`config.mk`:
```
export PLATFORM = asap7
export DESIGN_NAME = bingo_master_param
export DESIGN_NICKNAME = d
export VERILOG_FILES = /design/src/rtl/bingo_master_param.sv
export SDC_FILE = /design/constraint.sdc
export NUM_CORES = 1
export LEC_CHECK = 0
export ABC_AREA = 1
export BUFFER_PORTS_ARGS = -buffer_cell BUFx2_ASAP7_75t_R
export CAP_MARGIN = 5
export CORE_MARGIN = 2
export CORE_UTILIZATION = 44
export CORNER = BC
export CTS_CLUSTER_DIAMETER = 8
export CTS_CLUSTER_SIZE = 8
export DETAILED_ROUTE_END_ITERATION = 16
export PLACE_DENSITY_LB_ADDON = 0.08
export SYNTH_ARGS = -nofsm -noshare
export SYNTH_HDL_FRONTEND = slang
export SYNTH_SLANG_ARGS = --single-unit
```
`constraint.sdc`:
```
# times in ps, capacitances in fF
create_clock -name clk -period 820 [get_ports clk]
set_input_delay 41 -clock clk [delete_from_list [all_inputs] [get_ports clk]]
set_output_delay 41 -clock clk [all_outputs]
set_load 5 [all_outputs]
```
`src/rtl/bingo_master_param.sv`:
```
// bingo_master_param: master-side bingo game controller for an N x N board.
// Runs board selection, mark tracking and line counting in one FSM. It also
// rejects duplicate calls and can auto-pick a number when a turn times out.
//
// Ports:
//   clk, rst (sync, active-low), interboard_rst (sync, active-high abort)
//   start_game, cur_number, enter_pulse      : local keypad side
//   inter_ready, interboard_en/_msg_type/_number : peer link (rx + tx accept)
//   transmit, ctrl_en, ctrl_msg_type, ctrl_number : peer link (tx request)
//   map, circle, line_count, game_state      : display / debug view
//   err_pulse, i_win                         : status
//
// Send handshake: ctrl_en is high for exactly the first cycle of every SEND_*
// state. ctrl_msg_type/ctrl_number become valid in that cycle and stay stable
// until the cycle in which inter_ready=1. The FSM leaves the SEND_* state on
// that edge. inter_ready may already be high in the ctrl_en cycle.
//
// Message type codes: STATE_TURN=1, SEL_NUM=2, STATE_WIN=3.
`ifndef STATE_TURN
`define STATE_TURN 3'd1
`endif
`ifndef SEL_NUM
`define SEL_NUM 3'd2
`endif
`ifndef STATE_WIN
`define STATE_WIN 3'd3
`endif

module bingo_master_param #(
  parameter int BOARD_N      = 5,
  parameter int NUM_W        = 5,
  parameter int WIN_LINES    = 5,
  parameter int TURN_TIMEOUT = 0,
  localparam int NN  = BOARD_N * BOARD_N,
  localparam int LCW = $clog2(2 * BOARD_N + 3)
) (
  input  logic                  clk,
  input  logic                  rst,
  input  logic                  interboard_rst,
  input  logic                  start_game,
  input  logic [NUM_W-1:0]      cur_number,
  input  logic                  enter_pulse,
  input  logic                  inter_ready,
  input  logic                  interboard_en,
  input  logic [2:0]            interboard_msg_type,
  input  logic [NUM_W-1:0]      interboard_number,
  output logic                  transmit,
  output logic                  ctrl_en,
  output logic [2:0]            ctrl_msg_type,
  output logic [NUM_W-1:0]      ctrl_number,
  output logic [NUM_W*NN-1:0]   map,
  output logic [NN-1:0]         circle,
  output logic [LCW-1:0]        line_count,
  output logic [3:0]            game_state,
  output logic                  err_pulse,
  output logic                  i_win
);

  localparam int IW = $clog2(NN + 1);
  localparam int CW = 2 ** NUM_W;
  localparam int TW = (TURN_TIMEOUT > 1) ? $clog2(TURN_TIMEOUT) : 1;
  localparam bit TO_EN = (TURN_TIMEOUT > 0);
  localparam logic [TW-1:0]    TO_LAST = TW'((TURN_TIMEOUT > 0) ? TURN_TIMEOUT - 1 : 0);
  localparam logic [NUM_W-1:0] NN_V    = NUM_W'(NN);
  localparam logic [LCW-1:0]   WIN_V   = LCW'(WIN_LINES);
  localparam logic [IW-1:0]    IDX_LAST = IW'(NN - 1);

  localparam logic [3:0] S_IDLE          = 4'd0;
  localparam logic [3:0] S_SEND_START    = 4'd1;
  localparam logic [3:0] S_SEL           = 4'd2;
  localparam logic [3:0] S_SEND_SEL_DONE = 4'd3;
  localparam logic [3:0] S_WAIT_PEER_SEL = 4'd4;
  localparam logic [3:0] S_GUESS         = 4'd5;
  localparam logic [3:0] S_CHECK         = 4'd6;
  localparam logic [3:0] S_SEND_NUM      = 4'd7;
  localparam logic [3:0] S_SEND_WIN      = 4'd8;
  localparam logic [3:0] S_WAIT_PEER     = 4'd9;
  localparam logic [3:0] S_MARK_PEER     = 4'd10;
  localparam logic [3:0] S_FIN           = 4'd11;

  logic [3:0]          state_q, state_d;
  logic [NUM_W*NN-1:0] map_q, map_d;
  logic [NN-1:0]       circle_q, circle_d;
  logic [CW-1:0]       called_q, called_d;   // indexed by number, bit 0 unused
  logic [IW-1:0]       idx_q, idx_d;
  logic [NUM_W-1:0]    peer_q, peer_d;
  logic [TW-1:0]       timer_q, timer_d;
  logic [LCW-1:0]      lc_q, lc_d;
  logic                win_q, win_d;
  logic                ctrl_en_q, ctrl_en_d;
  logic [2:0]          type_q, type_d;
  logic [NUM_W-1:0]    num_q, num_d;
  logic                err_q, err_d;

  logic [NUM_W-1:0]    low_num, lookup_num;
  logic                low_found, timeout_hit, cur_ok, peer_ok, guess_take;
  logic [NN-1:0]       hit_vec, count_src;
  logic [LCW-1:0]      lines;
  logic                row_full, col_full, diag_full, anti_full;

  function automatic logic num_ok(input logic [NUM_W-1:0] n);
    return (n != '0) && (n <= NN_V);
  endfunction

  // Lowest number not yet called; scanning downwards lets the smallest win.
  always_comb begin
    low_found = 1'b0;
    low_num   = '0;
    for (int n = NN; n >= 1; n--) begin
      if (!called_q[n]) begin
        low_found = 1'b1;
        low_num   = NUM_W'(n);
      end
    end
  end

  assign timeout_hit = TO_EN && (state_q == S_GUESS) && (timer_q == TO_LAST);
  assign cur_ok      = num_ok(cur_number) && !called_q[cur_number];
  assign peer_ok     = num_ok(interboard_number) && !called_q[interboard_number];
  // A keypad entry always decides the turn; auto-pick only fills silence.
  assign guess_take  = enter_pulse ? cur_ok : (timeout_hit && low_found);

  // One shared number->cell lookup, steered by the state that needs it.
  always_comb begin
    if (state_q == S_MARK_PEER)                  lookup_num = peer_q;
    else if (state_q == S_GUESS && !enter_pulse) lookup_num = low_num;
    else                                         lookup_num = cur_number;
  end

  always_comb begin
    hit_vec = '0;
    for (int i = 0; i < NN; i++)
      hit_vec[i] = (lookup_num != '0) && (map_q[i*NUM_W +: NUM_W] == lookup_num);
  end

  // MARK_PEER decides on the board including the cell it is marking now.
  assign count_src = (state_q == S_MARK_PEER) ? (circle_q | hit_vec) : circle_q;

  always_comb begin
    lines     = '0;
    row_full  = 1'b0;
    col_full  = 1'b0;
    diag_full = 1'b1;
    anti_full = 1'b1;
    for (int r = 0; r < BOARD_N; r++) begin
      row_full = 1'b1;
      col_full = 1'b1;
      for (int c = 0; c < BOARD_N; c++) begin
        row_full = row_full & count_src[r*BOARD_N + c];
        col_full = col_full & count_src[c*BOARD_N + r];
      end
      lines = lines + LCW'(row_full) + LCW'(col_full);
    end
    for (int i = 0; i < BOARD_N; i++) begin
      diag_full = diag_full & count_src[i*BOARD_N + i];
      anti_full = anti_full & count_src[i*BOARD_N + BOARD_N - 1 - i];
    end
    lines = lines + LCW'(diag_full) + LCW'(anti_full);
  end

  always_comb begin
    state_d   = state_q;
    map_d     = map_q;
    circle_d  = circle_q;
    called_d  = called_q;
    idx_d     = idx_q;
    peer_d    = peer_q;
    lc_d      = lc_q;
    win_d     = win_q;
    ctrl_en_d = 1'b0;
    type_d    = type_q;
    num_d     = num_q;
    err_d     = 1'b0;
    case (state_q)
      S_IDLE: if (start_game) begin
        state_d   = S_SEND_START;
        map_d     = '0;
        circle_d  = '0;
        called_d  = '0;
        idx_d     = '0;
        lc_d      = '0;
        win_d     = 1'b0;
        ctrl_en_d = 1'b1;
        type_d    = `STATE_TURN;
        num_d     = '0;
      end
      S_SEND_START: if (inter_ready) state_d = S_SEL;
      S_SEL: if (enter_pulse) begin
        // Unfilled cells hold 0, which is never legal, so the lookup
        // only matches numbers that are already placed.
        if (!num_ok(cur_number) || (|hit_vec)) begin
          err_d = 1'b1;
        end else begin
          map_d[int'(idx_q)*NUM_W +: NUM_W] = cur_number;
          idx_d = idx_q + IW'(1);
          if (idx_q == IDX_LAST) begin
            state_d   = S_SEND_SEL_DONE;
            ctrl_en_d = 1'b1;
            type_d    = `STATE_TURN;
            num_d     = '0;
          end
        end
      end
      S_SEND_SEL_DONE: if (inter_ready) state_d = S_WAIT_PEER_SEL;
      S_WAIT_PEER_SEL:
        if (interboard_en && interboard_msg_type == `STATE_TURN) state_d = S_GUESS;
      S_GUESS: begin
        if (guess_take) begin
          called_d[lookup_num] = 1'b1;
          circle_d = circle_q | hit_vec;
          num_d    = lookup_num;
          state_d  = S_CHECK;
        end else if (enter_pulse) begin
          err_d = 1'b1;
        end
      end
      S_CHECK: begin
        lc_d      = lines;
        ctrl_en_d = 1'b1;
        if (lines >= WIN_V) begin
          state_d = S_SEND_WIN;
          type_d  = `STATE_WIN;
          num_d   = '0;
        end else begin
          state_d = S_SEND_NUM;
          type_d  = `SEL_NUM;
        end
      end
      S_SEND_NUM: if (inter_ready) state_d = S_WAIT_PEER;
      S_SEND_WIN: if (inter_ready) begin
        state_d = S_FIN;
        win_d   = 1'b1;
      end
      S_WAIT_PEER: if (interboard_en) begin
        if (interboard_msg_type == `STATE_WIN) begin
          state_d = S_FIN;
          win_d   = 1'b0;
        end else if (interboard_msg_type == `SEL_NUM) begin
          if (peer_ok) begin
            peer_d  = interboard_number;
            state_d = S_MARK_PEER;
          end else begin
            err_d = 1'b1;
          end
        end
      end
      S_MARK_PEER: begin
        called_d[peer_q] = 1'b1;
        circle_d = circle_q | hit_vec;
        lc_d     = lines;
        if (lines >= WIN_V) begin
          state_d   = S_SEND_WIN;
          ctrl_en_d = 1'b1;
          type_d    = `STATE_WIN;
          num_d     = '0;
        end else begin
          state_d = S_GUESS;
        end
      end
      S_FIN: if (start_game) begin
        state_d   = S_IDLE;
        win_d     = 1'b0;
        ctrl_en_d = 1'b1;
        type_d    = `STATE_TURN;
        num_d     = '0;
      end
      default: state_d = S_IDLE;
    endcase
  end

  // The turn timer restarts on every entry to GUESS and parks at its last
  // value if nothing is left to auto-pick.
  always_comb begin
    timer_d = '0;
    if (state_q == S_GUESS && state_d == S_GUESS)
      timer_d = timeout_hit ? timer_q : timer_q + TW'(1);
  end

  always_ff @(posedge clk) begin
    if (!rst || interboard_rst) begin
      state_q   <= S_IDLE;
      map_q     <= '0;
      circle_q  <= '0;
      called_q  <= '0;
      idx_q     <= '0;
      peer_q    <= '0;
      timer_q   <= '0;
      lc_q      <= '0;
      win_q     <= 1'b0;
      ctrl_en_q <= 1'b0;
      type_q    <= '0;
      num_q     <= '0;
      err_q     <= 1'b0;
    end else begin
      state_q   <= state_d;
      map_q     <= map_d;
      circle_q  <= circle_d;
      called_q  <= called_d;
      idx_q     <= idx_d;
      peer_q    <= peer_d;
      timer_q   <= timer_d;
      lc_q      <= lc_d;
      win_q     <= win_d;
      ctrl_en_q <= ctrl_en_d;
      type_q    <= type_d;
      num_q     <= num_d;
      err_q     <= err_d;
    end
  end

  always_comb begin
    case (state_q)
      S_WAIT_PEER_SEL, S_WAIT_PEER, S_MARK_PEER: transmit = 1'b0;
      default:                                   transmit = 1'b1;
    endcase
  end

  assign ctrl_en       = ctrl_en_q;
  assign ctrl_msg_type = type_q;
  assign ctrl_number   = num_q;
  assign map           = map_q;
  assign circle        = circle_q;
  assign line_count    = lc_q;
  assign game_state    = state_q;
  assign err_pulse     = err_q;
  assign i_win         = win_q;

endmodule

```
; ---- Word level (Yosys, flattened, before mapping)
; Index checks and enable logic that the tools add are counted.
; Widths: inputs -> output; s select.
[word_totals]
inputBits = 20
memories = 0
output_inout_bits = 170
word_cells = 314
latchBits = 0
register_bits = 211
mem_bits_ro = 0
ramBits = 0
[classes]
shift = 2
mux = 105
multipliers = 1
n_lt_le_gt_ge = 9
bitwise_logic = 52
n_eq_ne = 58
div_mod_pow = 0
addsub = 13
reduce_logical = 62
[ops]
columns = cell, n
row1 = $mux 125, 3
row2 = $pmux 125 s2, 1
row3 = $mux 5, 35
row4 = $bwmux 125, 1
row5 = $eq 5x5->1, 25
row6 = $shift 5x33->125 const A, 1
row7 = $shiftx 5x33->125, 1
row8 = $pmux 32 s3, 1
row9 = $mux 25, 3
row10 = $pmux 25 s3, 1
row11 = $mux 4, 17
row12 = $mux 32, 2
row13 = $or 32x32->32, 2
row14 = $and 1x1->1, 48
row15 = $pmux 4 s12, 1
row16 = $logic_and 1x1->1, 33
row17 = $neg 8->33, 1
row18 = $add 4x1->4, 8
row19 = $ne 2x2->1 const B, 13
row20 = $or 25x25->25, 1
row21 = $reduce_or 25->1, 1
row22 = $lt 5x6->1 const B, 4
row23 = $mux 1, 24
row24 = $pmux 5 s4, 1
row25 = other kinds (42), 74

; ---- Longest topological paths before layout
; Gate-level depths: netlist (run 1).
[logic_depth]
word_depth = 49
ltp_mapped = 39
depth_no_buf = 38

; ---- Worst setup path before layout (run 1)
; No wires, ideal clock.
[synth_timing]
kind = reg2reg
start = register state_q[3] (netlist: game_state[3])
end = register num_q[0] (netlist: ctrl_number[0])
path_buffers = 3
stages_incl_launch_ff = 38
setup_slack_ps = 36.4
synth_period_minus_slack_ps = 783.6
setup_time_ps = 10.9
arrival_time_ps = 772.7
required_time_ps = 809.1
path_cell_list = DFFHQNx1 > INVx4 > NOR2x2 > AND3x1 > BUFx6f > NAND2x2 > NOR2x2 > INVx3 > NOR2x2 > AND4x1 > AOI21x1 > INVx2 > AND2x4 > BUFx6f > BUFx3 > XOR2x2 > OR4x1 > NOR2x1 > (+2 left out) > AO21x1 > AND5x1 > FAx1 > INVx1 > FAx1 > INVx1 > FAx1 > INVx1 > FAx1 > INVx1 > NAND3x1 > FAx1 > INVx1 > OAI21x1 > AOI21x1 > AOI21x1 > NOR2x1 > NOR2x1
[synth_between]
elab_chain_cells = 26
elab_cells_between_ends = 136
cone_classes = add/sub (11) / order compare (1) / eq/ne (36) / mux (5) / bitwise (49) / reduce/logical (34)
[synth_rtl]
columns = element, line
row1 = from (decl), 81  ; logic [3:0] state_q, state_d;
row2 = from (signal assigned), 295  ; state_q <= state_d;
row3 = $eq 4x3->1, "126, 174"
row4 = $logic_and 1x1->1, 126  ; else if (state_q == S_GUESS && !enter_pulse) lookup_num = low_num;
row5 = $mux 5, 126
row6 = $mux 5, 125  ; if (state_q == S_MARK_PEER) lookup_num = peer_q;
row7 = $eq 5x5->1 / $reduce_bool 5->1 (equally long branches), 133  ; hit_vec[i] = (lookup_num != '0) && (map_q[i*NUM_W +: NUM_W] == lookup_num);
row8 = $logic_and 1x1->1, 133
row9 = $or 25x25->25, 137  ; assign count_src = (state_q == S_MARK_PEER) ? (circle_q | hit_vec) : circle_q;
row10 = $mux 25, 137
row11 = $and 1x1->1 (on tied branches) (4 in a row), "149, 150"
row12 = $add 1x1->2, 152  ; lines = lines + LCW'(row_full) + LCW'(col_full);
row13 = $add 2x1->3, 152
row14 = $add 3x1->4, 152
row15 = $add 4x1->4 (6 in a row), 152
row16 = $add 4x1->4 (2 in a row), 158  ; lines = lines + LCW'(diag_full) + LCW'(anti_full);
row17 = $ge 4x3->1, "220, 251"
row18 = $ne 2x1->1 (no line), n/a
row19 = $reduce_and 7->1 (no line), n/a
row20 = to (signal assigned), 306  ; num_q <= num_d;
row21 = to (decl), 92  ; logic [NUM_W-1:0] num_q, num_d;
; Parallel ways exist; a longest one is shown, timed or not. The select of a mux whose other input is x is not followed.
; A chain may end at the register's enable or synchronous reset.

; ---- Worst setup path after layout (run 1)
[layout_timing]
start = register state_q[3] (netlist: game_state[3])
end = register num_q[3] (netlist: ctrl_number[3])
; The elaborated chain is that of the path after synthesis.

==> flow_summary.ini, run 1 <==
[synth]
yosysTopAreaCell = DFFHQNx1
ys_async_sr_fraction = 0
synth-xor-area-share = 0.07517
synth-seq-cells = 209
syn-cell-area_um2 = 212.2
synth_simple_gate_area_share = 0.3050
netlist_instances = 1823
synth_fa_ha_area_frac = 0.006734
netlist.area_leader.share = 0.2872
synth-main-ff-cell = DFFHQNx1
synth_area_leaders = DFFHQNx1 (29%), NAND2x1 (14%), AOI21x1 (12%), XOR2x2 (7.0%), INVx1 (6.0%)
synth_fp_nets = 1850
synth.avg_cell_area_um2 = 0.1164
synth-seq-area-share = 0.2872
yosysWarnings = 1
synth_comb_area_leader = simple AND/OR/NAND/NOR gates
ys_types = 44
synth_compound_area_frac = 0.2275

[die]
num_rows = 80
die_x_um = 25.96
ios = 190
dieArea_um2 = 673.9
initial_core_util = 0.4492
die_h_um = 25.96
core_area_um2 = 472.4

[cells_and_area]
multi_input_area_um2 = 130.4
fin_util = 0.5036
area_growth_pct = 12.12
fin_area_um2 = 237.9
nFillCells = 2653
drive_above_1_share = 0.2466
fin_cells = 2163
nets = 2026
register_area_um2 = 60.96
diodes = 0

[power_and_ir_drop]
peakVddDrop_uv = 5151
p_leak_uw = 0.1564
power_density_mw_per_mm2 = 7059

[global_routing]
grt_overflow = 0
grt_pass1_wl_um = 8925
first_global_vias = 14743
grt.total_usage = 0.1051
grt_max_degree = 59

[setup_path]
crit_arrival_ps = 859
path_common_cell = INVx1
timing.rr.end = ctrl_number[3]$_SDFFE_PP0P_
slowest_delay_ps = 52
regToRegSetupSlack_ps = 27
crit_fanout = 29
crit_slowest_cell = DFFHQNx2
endpoint_kind = flop
r2r_start = game_state[3]$_SDFFE_PP0P_
worstSetupPathType = reg -> reg
cp.required_ps = 885
crit_path_start_kind = flop
ff2ff_path_depth = 37

[clock_tree]
cts.sinks = 209
path_clk_slew_ps = 9
clk_path_buf_depth = 3
cts_buffers = 31
clkLatencyLatePin_ps = 78
cts_tree = built
htree_levels = 1
root_buffer = BUFx8

[timing]
clock.fmax_mhz = 1260
tightest_slew_ps = 197.8
slew_viol_final = 0
slew_headroom = 0.3820
holdWs_ps = 4.562
fin_crit_sh = 0.9676
rsz0062_at_grt = no
period_minus_slack_ps = 793.4
finalClockSkew_ps = 11.00
setup_tns_ps = 0
hold_viol = 0
setup_viol = 0

[place]
io_buffers = 188
placed_cell_area_um2 = 226.2
dpl.cell_count = 2111
hpwl_um = 4792
gp_congestion = 0.5921

[run]
cap_violations = 0

[drt]
drtIter0Drc = 286
vias = 16198
route.detailed.drc = 0
m4WireLength_um = 636
wl_um = 6073
antenna_left = 0
viasPerCell = 7.489
wl_m3_um = 2904
wl_per_cell_um = 2.808
drt-m2-wl_um = 2396
drt_pass1_iterations = 4

[min_path]
min_to = map[73]$_SDFFE_PP0P_
hold_path.startpoint = cur_number[3]
whs_path_depth = 4
hold_class = in -> reg

[status]
outcome = finished, final reports clean
cells in the final DEF, fill, tap and decap left out, types with 4 or more instances in the layout:
cell type,instances
NAND2x1,350
INVx1,289
AOI21x1,219
DFFHQNx1,208
BUFx2,202
AO21x1,102
XOR2x2,93
NOR2x1,87
AND3x1,66
OAI21x1,54
OR4x1,51
AND2x2,38
BUFx16f,28
OA21x2,27
BUFx3,23
AND5x1,17
NAND3x1,17
OA211x2,14
NOR2x2,12
AND4x1,10
AO21x2,10
BUFx6f,9
FAx1,7
INVx2,6
OR5x1,6
NOR3x1,6
NAND2x2,5
XOR2x1,5
INVx3,4
AOI22x1,4
OR2x2,4
metal layers:
| metal | vias to the layer above | global-route usage | share of wire |
|---|---|---|---|
| M1 | 6170 | - | - |
| M2 | 8973 | 0.2418 | 0.39 |
| M3 | 911 | 0.2135 | 0.48 |
| M4 | 144 | 0.03765 | 0.10 |
| M5 | 0 | 0.01686 | 0.022 |
| M6 | 0 | 0 | 0 |
| M7 | - | 0 | 0 |
how the worst max path moves through the flow:
stage	from	endpoint	slack, ps	cells past startpoint
global route	game_state[3]$_SDFFE_PP0P_	ctrl_number[3]$_SDFFE_PP0P_	0.2	37
CTS	game_state[3]$_SDFFE_PP0P_	ctrl_number[4]$_SDFFE_PP0P_	18	35
detailed placement	game_state[3]$_SDFFE_PP0P_	ctrl_number[4]$_SDFFE_PP0P_	-5	35
finish	game_state[3]$_SDFFE_PP0P_	ctrl_number[3]$_SDFFE_PP0P_	27	37
global placement	game_state[3]$_SDFFE_PP0P_	ctrl_number[4]$_SDFFE_PP0P_	9	35
floorplan	game_state[3]$_SDFFE_PP0P_	ctrl_number[0]$_SDFFE_PP0P_	36	37
metrics by stage:
step                      setup WS (ps)  total power (uW)
after CTS                         18.44              1678
after detailed placement         -4.979              1135
final                             26.60              1679
after global routing             0.2134              1723
after floorplan                   36.40              1060
after global placement            9.072              1135
power by group:
group	internal, uW	total [uW]	switching [uW]
Combinational	204	710	506
Clock	363	546	183
Sequential	411	423	12.1
Total	978	1680	701
cell type report:
type	instances	area share
tie cells	1	0.0001838
multi-input cells	1224	0.5480
flip-flops and latches	209	0.2562
well taps	160	0.01961
clock buffers	35	0.04357
clock inverters	2	0.0009192
inverters	299	0.05589
repair buffers	233	0.07556
state kept, by name (all words and copies together) (netlist names), 2 cells and up:
signal and count:
ctrl_msg_type 2, game_state 4, called_q 31, map 125, idx_q 5, peer_q 5, circle 25, ctrl_number 5
line_count 4
cell families (layout without fill, tap and decap cells):
logic type | Yosys count | count (layout)
AO/OA/AOI/OAI | 440 | 440
XOR/XNOR | 99 | 99
adder cells (fa/ha/maj) | 7 | 7
buffers and inverters | 389 | 569
flip-flops | 209 | 209
other | 1 | 1
AND/OR/NAND/NOR | 678 | 678
critical path: cells and delay by family (launching register included):
kind / cells / cell delay [ps]
simple gates: 11 / 193
compound gates: 8 / 131
buf+inv: 12 / 163
flops: 1 / 52
fa+ha+maj: 5 / 181
xor+xnor: 1 / 33
cells in the mapped netlist, drive strengths merged, types with 9 or more instances:
cell / count
AND2: 40
AND3: 69
AND4: 10
AND5: 17
AO21: 112
AOI21: 219
BUF: 90
DFFHQN: 209
INV: 299
NAND2: 355
NAND3: 18
NOR2: 99
NOR3: 9
OA21: 27
OA211: 14
OAI21: 54
OR4: 51
XOR2: 98
repair_timing:
| action | CTS | global route |
|---|---|---|
| pin swaps | 1 | 1 |
| hold buffers | 13 | 0 |
| endpoints found under the setup margin | 4 | 6 |
| resized for setup | 0 | 1 |
| endpoints found under the hold margin | 10 | 0 |
| setup buffers | 1 | 1 |
Power figures use the tool's default switching activity.
==> run 2: changes to the inputs <==
--- a/config.mk
+++ b/config.mk
@@ -5,7 +5,6 @@
 export SDC_FILE = /design/constraint.sdc
 export NUM_CORES = 1
 export LEC_CHECK = 0
-export ABC_AREA = 1
 export BUFFER_PORTS_ARGS = -buffer_cell BUFx2_ASAP7_75t_R
 export CAP_MARGIN = 5
 export CORE_MARGIN = 2
==> flow_summary.ini, run 2 <==
[synth]
synth.avg_cell_area_um2 = 0.1197
synth-seq-area-share = 0.2957
synth_fp_nets = 1748
synth_area_leaders = DFFHQNx1 (30%), AO32x1 (6.7%), AND3x1 (6.7%), XNOR2x2 (6.0%), INVx1 (5.0%)
yosys.cell_count.top_type = INVx1
syn-cell-area_um2 = 206.1
netlist.area_leader.share = 0.2957
synth-seq-cells = 209
yosysWarnings = 1
netlist_instances = 1721
ys_async_sr_fraction = 0
synth_common_cells = INVx1 (237), DFFHQNx1 (209), AND3x1 (158)
yosysTopAreaCell = DFFHQNx1
synth-main-ff-cell = DFFHQNx1
ys_types = 42

[die]
dieArea_um2 = 657.5
num_rows = 79
die_x_um = 25.64
die_h_um = 25.64
core_area_um2 = 459.6
ios = 190
initial_core_util = 0.4484

[place]
io_buffers = 188
dpl.cell_count = 1999
hpwl_um = 5107
gp_congestion = 0.6146

[cells_and_area]
fin_util = 0.5036
diodes = 0
drive_above_1_share = 0.3291
largest_register_ffs = 125
final_common_cell = INVx1
layout_common_cells = INVx1 (237), DFFHQNx1 (208), BUFx2 (197)
area_growth_pct = 12.30
nFillCells = 2498
nets = 1909
fin_cells = 2045

[setup_path]
crit_fanout = 8
crit_slowest_cell = DFFHQNx1
slowest_delay_ps = 50
worstSetupPathType = reg -> reg
crit_arrival_ps = 857
regToRegSetupSlack_ps = 26
cp.required_ps = 883
path_common_cell = FAx1
crit_path_start_kind = flop
endpoint_kind = flop

[min_path]
hold_class = in -> reg

[global_routing]
first_global_vias = 15104
grt_max_degree = 90
grt_overflow = 0
grt_pass1_wl_um = 9553
grt.total_usage = 0.1176

[status]
outcome = finished, final reports clean

[clock_tree]
cts_buffers = 31
cts_tree = built
cts.sinks = 209
clk_path_buf_depth = 3
root_buffer = BUFx8
clkLatencyLatePin_ps = 79
htree_levels = 1
path_clk_slew_ps = 8

[drt]
wl_per_cell_um = 3.333
vias = 18112
route.detailed.drc = 0
antenna_left = 0
drt_pass1_iterations = 6
viasPerCell = 8.857
drtIter0Drc = 519
wl_um = 6815

[power_and_ir_drop]
p_leak_uw = 0.1596
p_seq_frac = 0.266
comb_power_share = 0.377
p_sw_frac = 0.3718
p_switching_uw = 573.2
clock_power_share = 0.357
p_int_uw = 968.2
report.power.total_uw = 1542
peakVddDrop_uv = 3524
power_density_mw_per_mm2 = 6661

[timing]
period_minus_slack_ps = 793.7
slew_viol_final = 0
finalClockSkew_ps = 9.902
tightest_slew_ps = 276.4
setup_tns_ps = 0
slew_headroom = 0.1363
clock.fmax_mhz = 1260
hold_viol = 0
fin_crit_sh = 0.9679
rsz0062_at_grt = no
setup_viol = 0

[run]
cap_violations = 0
## run 2: area by class of cell
class	instances	area [um^2]	area share
Timing Repair Buffer	255	19.70	0.08511
Tap cell	158	4.607	0.01991
Sequential cell	209	60.96	0.2634
Multi-Input combinational cell	1145	124.8	0.5392
Tie cell	1	0.04374	0.0001890
Clock inverter	2	0.5103	0.002205
Clock buffer	36	10.32	0.04460
Inverter	239	10.51	0.04542
## run 2: through the flow
stage               hold slack (ps)  worst slack (ps)  area [um^2]
floorplan                     35.34             34.64        206.1
global placement              36.29             18.45        220.0
detailed placement            36.48             3.594        220.0
CTS                           1.406             4.570        231.3
global route                  2.826             1.214        231.4
finish                        5.317             26.35        231.4
## run 2: timing repair
item	in CTS	in global routing
setup buffers	0	1
setup endpoints to repair	0	12
hold buffers	7	0
endpoints found under the hold margin	5	0
gates resized for setup	0	2
## run 2: cells by family (layout without fill, tap and decap cells)
logic type                 after synthesis  after routing  share of synthesized area
and+or+nand+nor                        598            598                     0.2675
AOI/OAI and AO/OA                      458            458                     0.2669
buffers and inverters                  366            532                    0.09863
DFF                                    209            209                     0.2957
xor gates and xnor gates                82             82                    0.06410
adders and majority gates                7              7                   0.006934
other                                    1              1                  0.0002123
## run 2: power by group through the flow
stage               Clock, uW  Combinational [uW]  Sequential (uW)
floorplan                   0                 517              415
global placement            0                 571              419
detailed placement          0                 570              419
CTS                       553                 572              410
global route              569                 597              410
finish                    550                 582              410
## run 2: worst paths after layout
| check | end | cells past startpoint | start |
|---|---|---|---|
| worst max-delay path | ctrl_number[1]$_SDFFE_PP0P_ | 27 | game_state[0]$_SDFFE_PP0P_ |
| worst min-delay path | peer_q[3]$_SDFFE_PP0P_ | 5 | interboard_number[3] |
| worst max register to register | ctrl_number[1]$_SDFFE_PP0P_ | 27 | game_state[0]$_SDFFE_PP0P_ |
| worst min register to register | circle[18]$_SDFFE_PP0P_ | 1 | circle[18]$_SDFFE_PP0P_ |
## run 2: per-layer routing
metal  routed length (um)  global-route usage  up-vias
M1                      -                   -     6403
M4                    862             0.03808      212
M3                   3223              0.2357     1542
M6                      0                   0        2
M5                    212             0.02089        2
M2                   2514              0.2765     9951
M7                      2           0.0005149        -
## run 2: worst max-delay path, delay by kind of cell (launching register included)
family | cells | cell delay, ps
AOI/OAI and AO/OA | 6 | 129
and+or+nand+nor | 11 | 329
xor gates and xnor gates | 1 | 26
DFF | 1 | 50
adders and majority gates | 5 | 168
buffers and inverters | 4 | 69
==> run 3: changes to the inputs <==
--- a/config.mk
+++ b/config.mk
@@ -6,7 +6,7 @@
 export NUM_CORES = 1
 export LEC_CHECK = 0
 export BUFFER_PORTS_ARGS = -buffer_cell BUFx2_ASAP7_75t_R
-export CAP_MARGIN = 5
+export CAP_MARGIN = 20
 export CORE_MARGIN = 2
 export CORE_UTILIZATION = 44
 export CORNER = BC
==> constraint.sdc (replaced) <==
# times in ps, capacitances in fF
create_clock -name clk -period 974 [get_ports clk]
set_input_delay 194.8 -clock clk [delete_from_list [all_inputs] [get_ports clk]]
set_output_delay 194.8 -clock clk [all_outputs]
set_load 5 [all_outputs]
==> flow_summary.ini, run 3 (synthesis results as in run 2) <==
[status]
outcome = finished, final reports clean

[drt]
vias = 17854
drtIter0Drc = 445
wl_um = 6807
viasPerCell = 8.856
wl_per_cell_um = 3.376
antenna_left = 0
route.detailed.drc = 0
drt_pass1_iterations = 5

[die]
dieArea_um2 = 657.5
ios = 190
die_x_um = 25.64
num_rows = 79
initial_core_util = 0.4484
die_h_um = 25.64
core_area_um2 = 459.6

[setup_path]
crit_arrival_ps = 964
ff2ff_path_depth = 27
slowest_delay_ps = 60
r2r_start = game_state[2]$_SDFFE_PP0P_
startpoint = enter_pulse
crit_fanout = 8
crit_slowest_cell = FAx1
endpoint_kind = flop
crit_path_start_kind = primary input
worstSetupPathType = in -> reg
regToRegSetupSlack_ps = 99
path_common_cell = FAx1
cp.required_ps = 1038
timing.rr.end = ctrl_number[3]$_SDFFE_PP0P_

[run]
cap_violations = 0

[clock_tree]
clkLatencyLatePin_ps = 78
ctsHoldBuffers = 0
cts_tree = built
cts_resized = 0
path_clk_slew_ps = 8
root_buffer = BUFx8
htree_levels = 1
cts_setup_buffers = 0
cts.sinks = 209
cts_buffers = 30
clk_path_buf_depth = 3

[cells_and_area]
diodes = 0
multi_input_area_um2 = 124.8
nFillCells = 2495
final_common_cell = INVx1
register_area_um2 = 60.94
area_growth_pct = 10.86
nets = 1882
largest_register_ffs = 125
drive_above_1_share = 0.3175
layout_common_cells = INVx1 (237), DFFHQNx1 (209), BUFx2 (190)
fin_util = 0.4971

[timing]
rsz0062_at_grt = no
fin_crit_sh = 0.9234
hold_viol = 0
finalClockSkew_ps = 10.44
period_minus_slack_ps = 899.4
clock.fmax_mhz = 1112
tightest_slew_ps = 224.7
setup_viol = 0
slew_headroom = 0.2977
slew_viol_final = 0
setup_tns_ps = 0

[place]
hpwl_um = 5072
io_buffers = 188
gp_congestion = 0.6104

[power_and_ir_drop]
power_density_mw_per_mm2 = 5543
peakVddDrop_uv = 2824
report.power.total_uw = 1266
p_leak_uw = 0.1556

[min_path]
hold_class = reg -> reg
hold_path.startpoint = circle[18]$_SDFFE_PP0P_
whs_path_depth = 1
min_to = circle[18]$_SDFFE_PP0P_

[global_routing]
grt_pass1_wl_um = 9630
grt.total_usage = 0.1185
grt_overflow = 0
first_global_vias = 15071
grt_max_degree = 75
[run 3: cell count changes in the layout (fill, tap and decap cells not counted)]
cell / delta
BUFx24: -1
DFFHQNx1: +1
INVx3: -1
CKINVDCx12: +1
AND4x1: +1
BUFx2: -7
BUFx16f: -1
BUFx4f: -1
CKINVDCx16: -1
BUFx3: -19
DFFHQNx2: -1
BUFx12: +1
AND4x2: -1
[run 3: layout make-up]
type | count | area share
tie cells | 1 | 0.0001915
clock inverters | 1 | 0.001659
clock buffers | 34 | 0.04238
repair buffers | 229 | 0.07671
inverters | 239 | 0.04601
flip-flops and latches | 209 | 0.2668
multi-input cells | 1145 | 0.5461
well taps | 158 | 0.02017
[run 3: worst max-delay path, delay by kind of cell]
kind	cells	cell delay, ps
AND/OR/NAND/NOR	12	325
adder cells (fa/ha/maj)	5	188
AO/OA/AOI/OAI	6	144
buffers and inverters	5	73
XOR/XNOR	1	27
[run 3: worst max path at each step]
| stage | endpoint | slack, ps | cells after the start |
|---|---|---|---|
| after floorplan | game_state[3]$_SDFFE_PP0P_ | 64 | 31 |
| final | ctrl_number[3]$_SDFFE_PP0P_ | 75 | 29 |
| after global routing | ctrl_number[3]$_SDFFE_PP0P_ | 55 | 29 |
| after global placement | ctrl_number[2]$_SDFFE_PP0P_ | 24 | 29 |
| after detailed placement | ctrl_number[2]$_SDFFE_PP0P_ | 13 | 29 |
| after CTS | ctrl_number[3]$_SDFFE_PP0P_ | 88 | 29 |
[run 3: where the power goes]
part | total [uW] | internal [uW] | leakage (uW) | switching [uW]
sequential | 346 | 337 | 0.0345 | 8.70
combinational | 485 | 170 | 0.111 | 314
clock | 436 | 284 | 0.00987 | 152
[run 3: metal layers]
metal	global-route usage	wire length [um]	vias up
M4	0.03377	836	190
M5	0.02113	202	0
M6	0	0	0
M7	0	0	-
M1	-	-	6347
M2	0.2822	2554	9885
M3	0.2383	3213	1432
[run 3: metrics by stage]
step	worst slack [ps]	instance area [um^2]	hold slack (ps)	std cells
2_1_floorplan	63.71	206.1	35.34	1721
3_3_place_gp	23.51	218.4	36.33	1981
3_5_place_dp	12.99	218.4	36.75	1981
4_1_cts	88.00	228.5	37.00	2016
5_1_grt	54.67	228.5	39.40	2016
6_report	74.57	228.5	37.05	2016
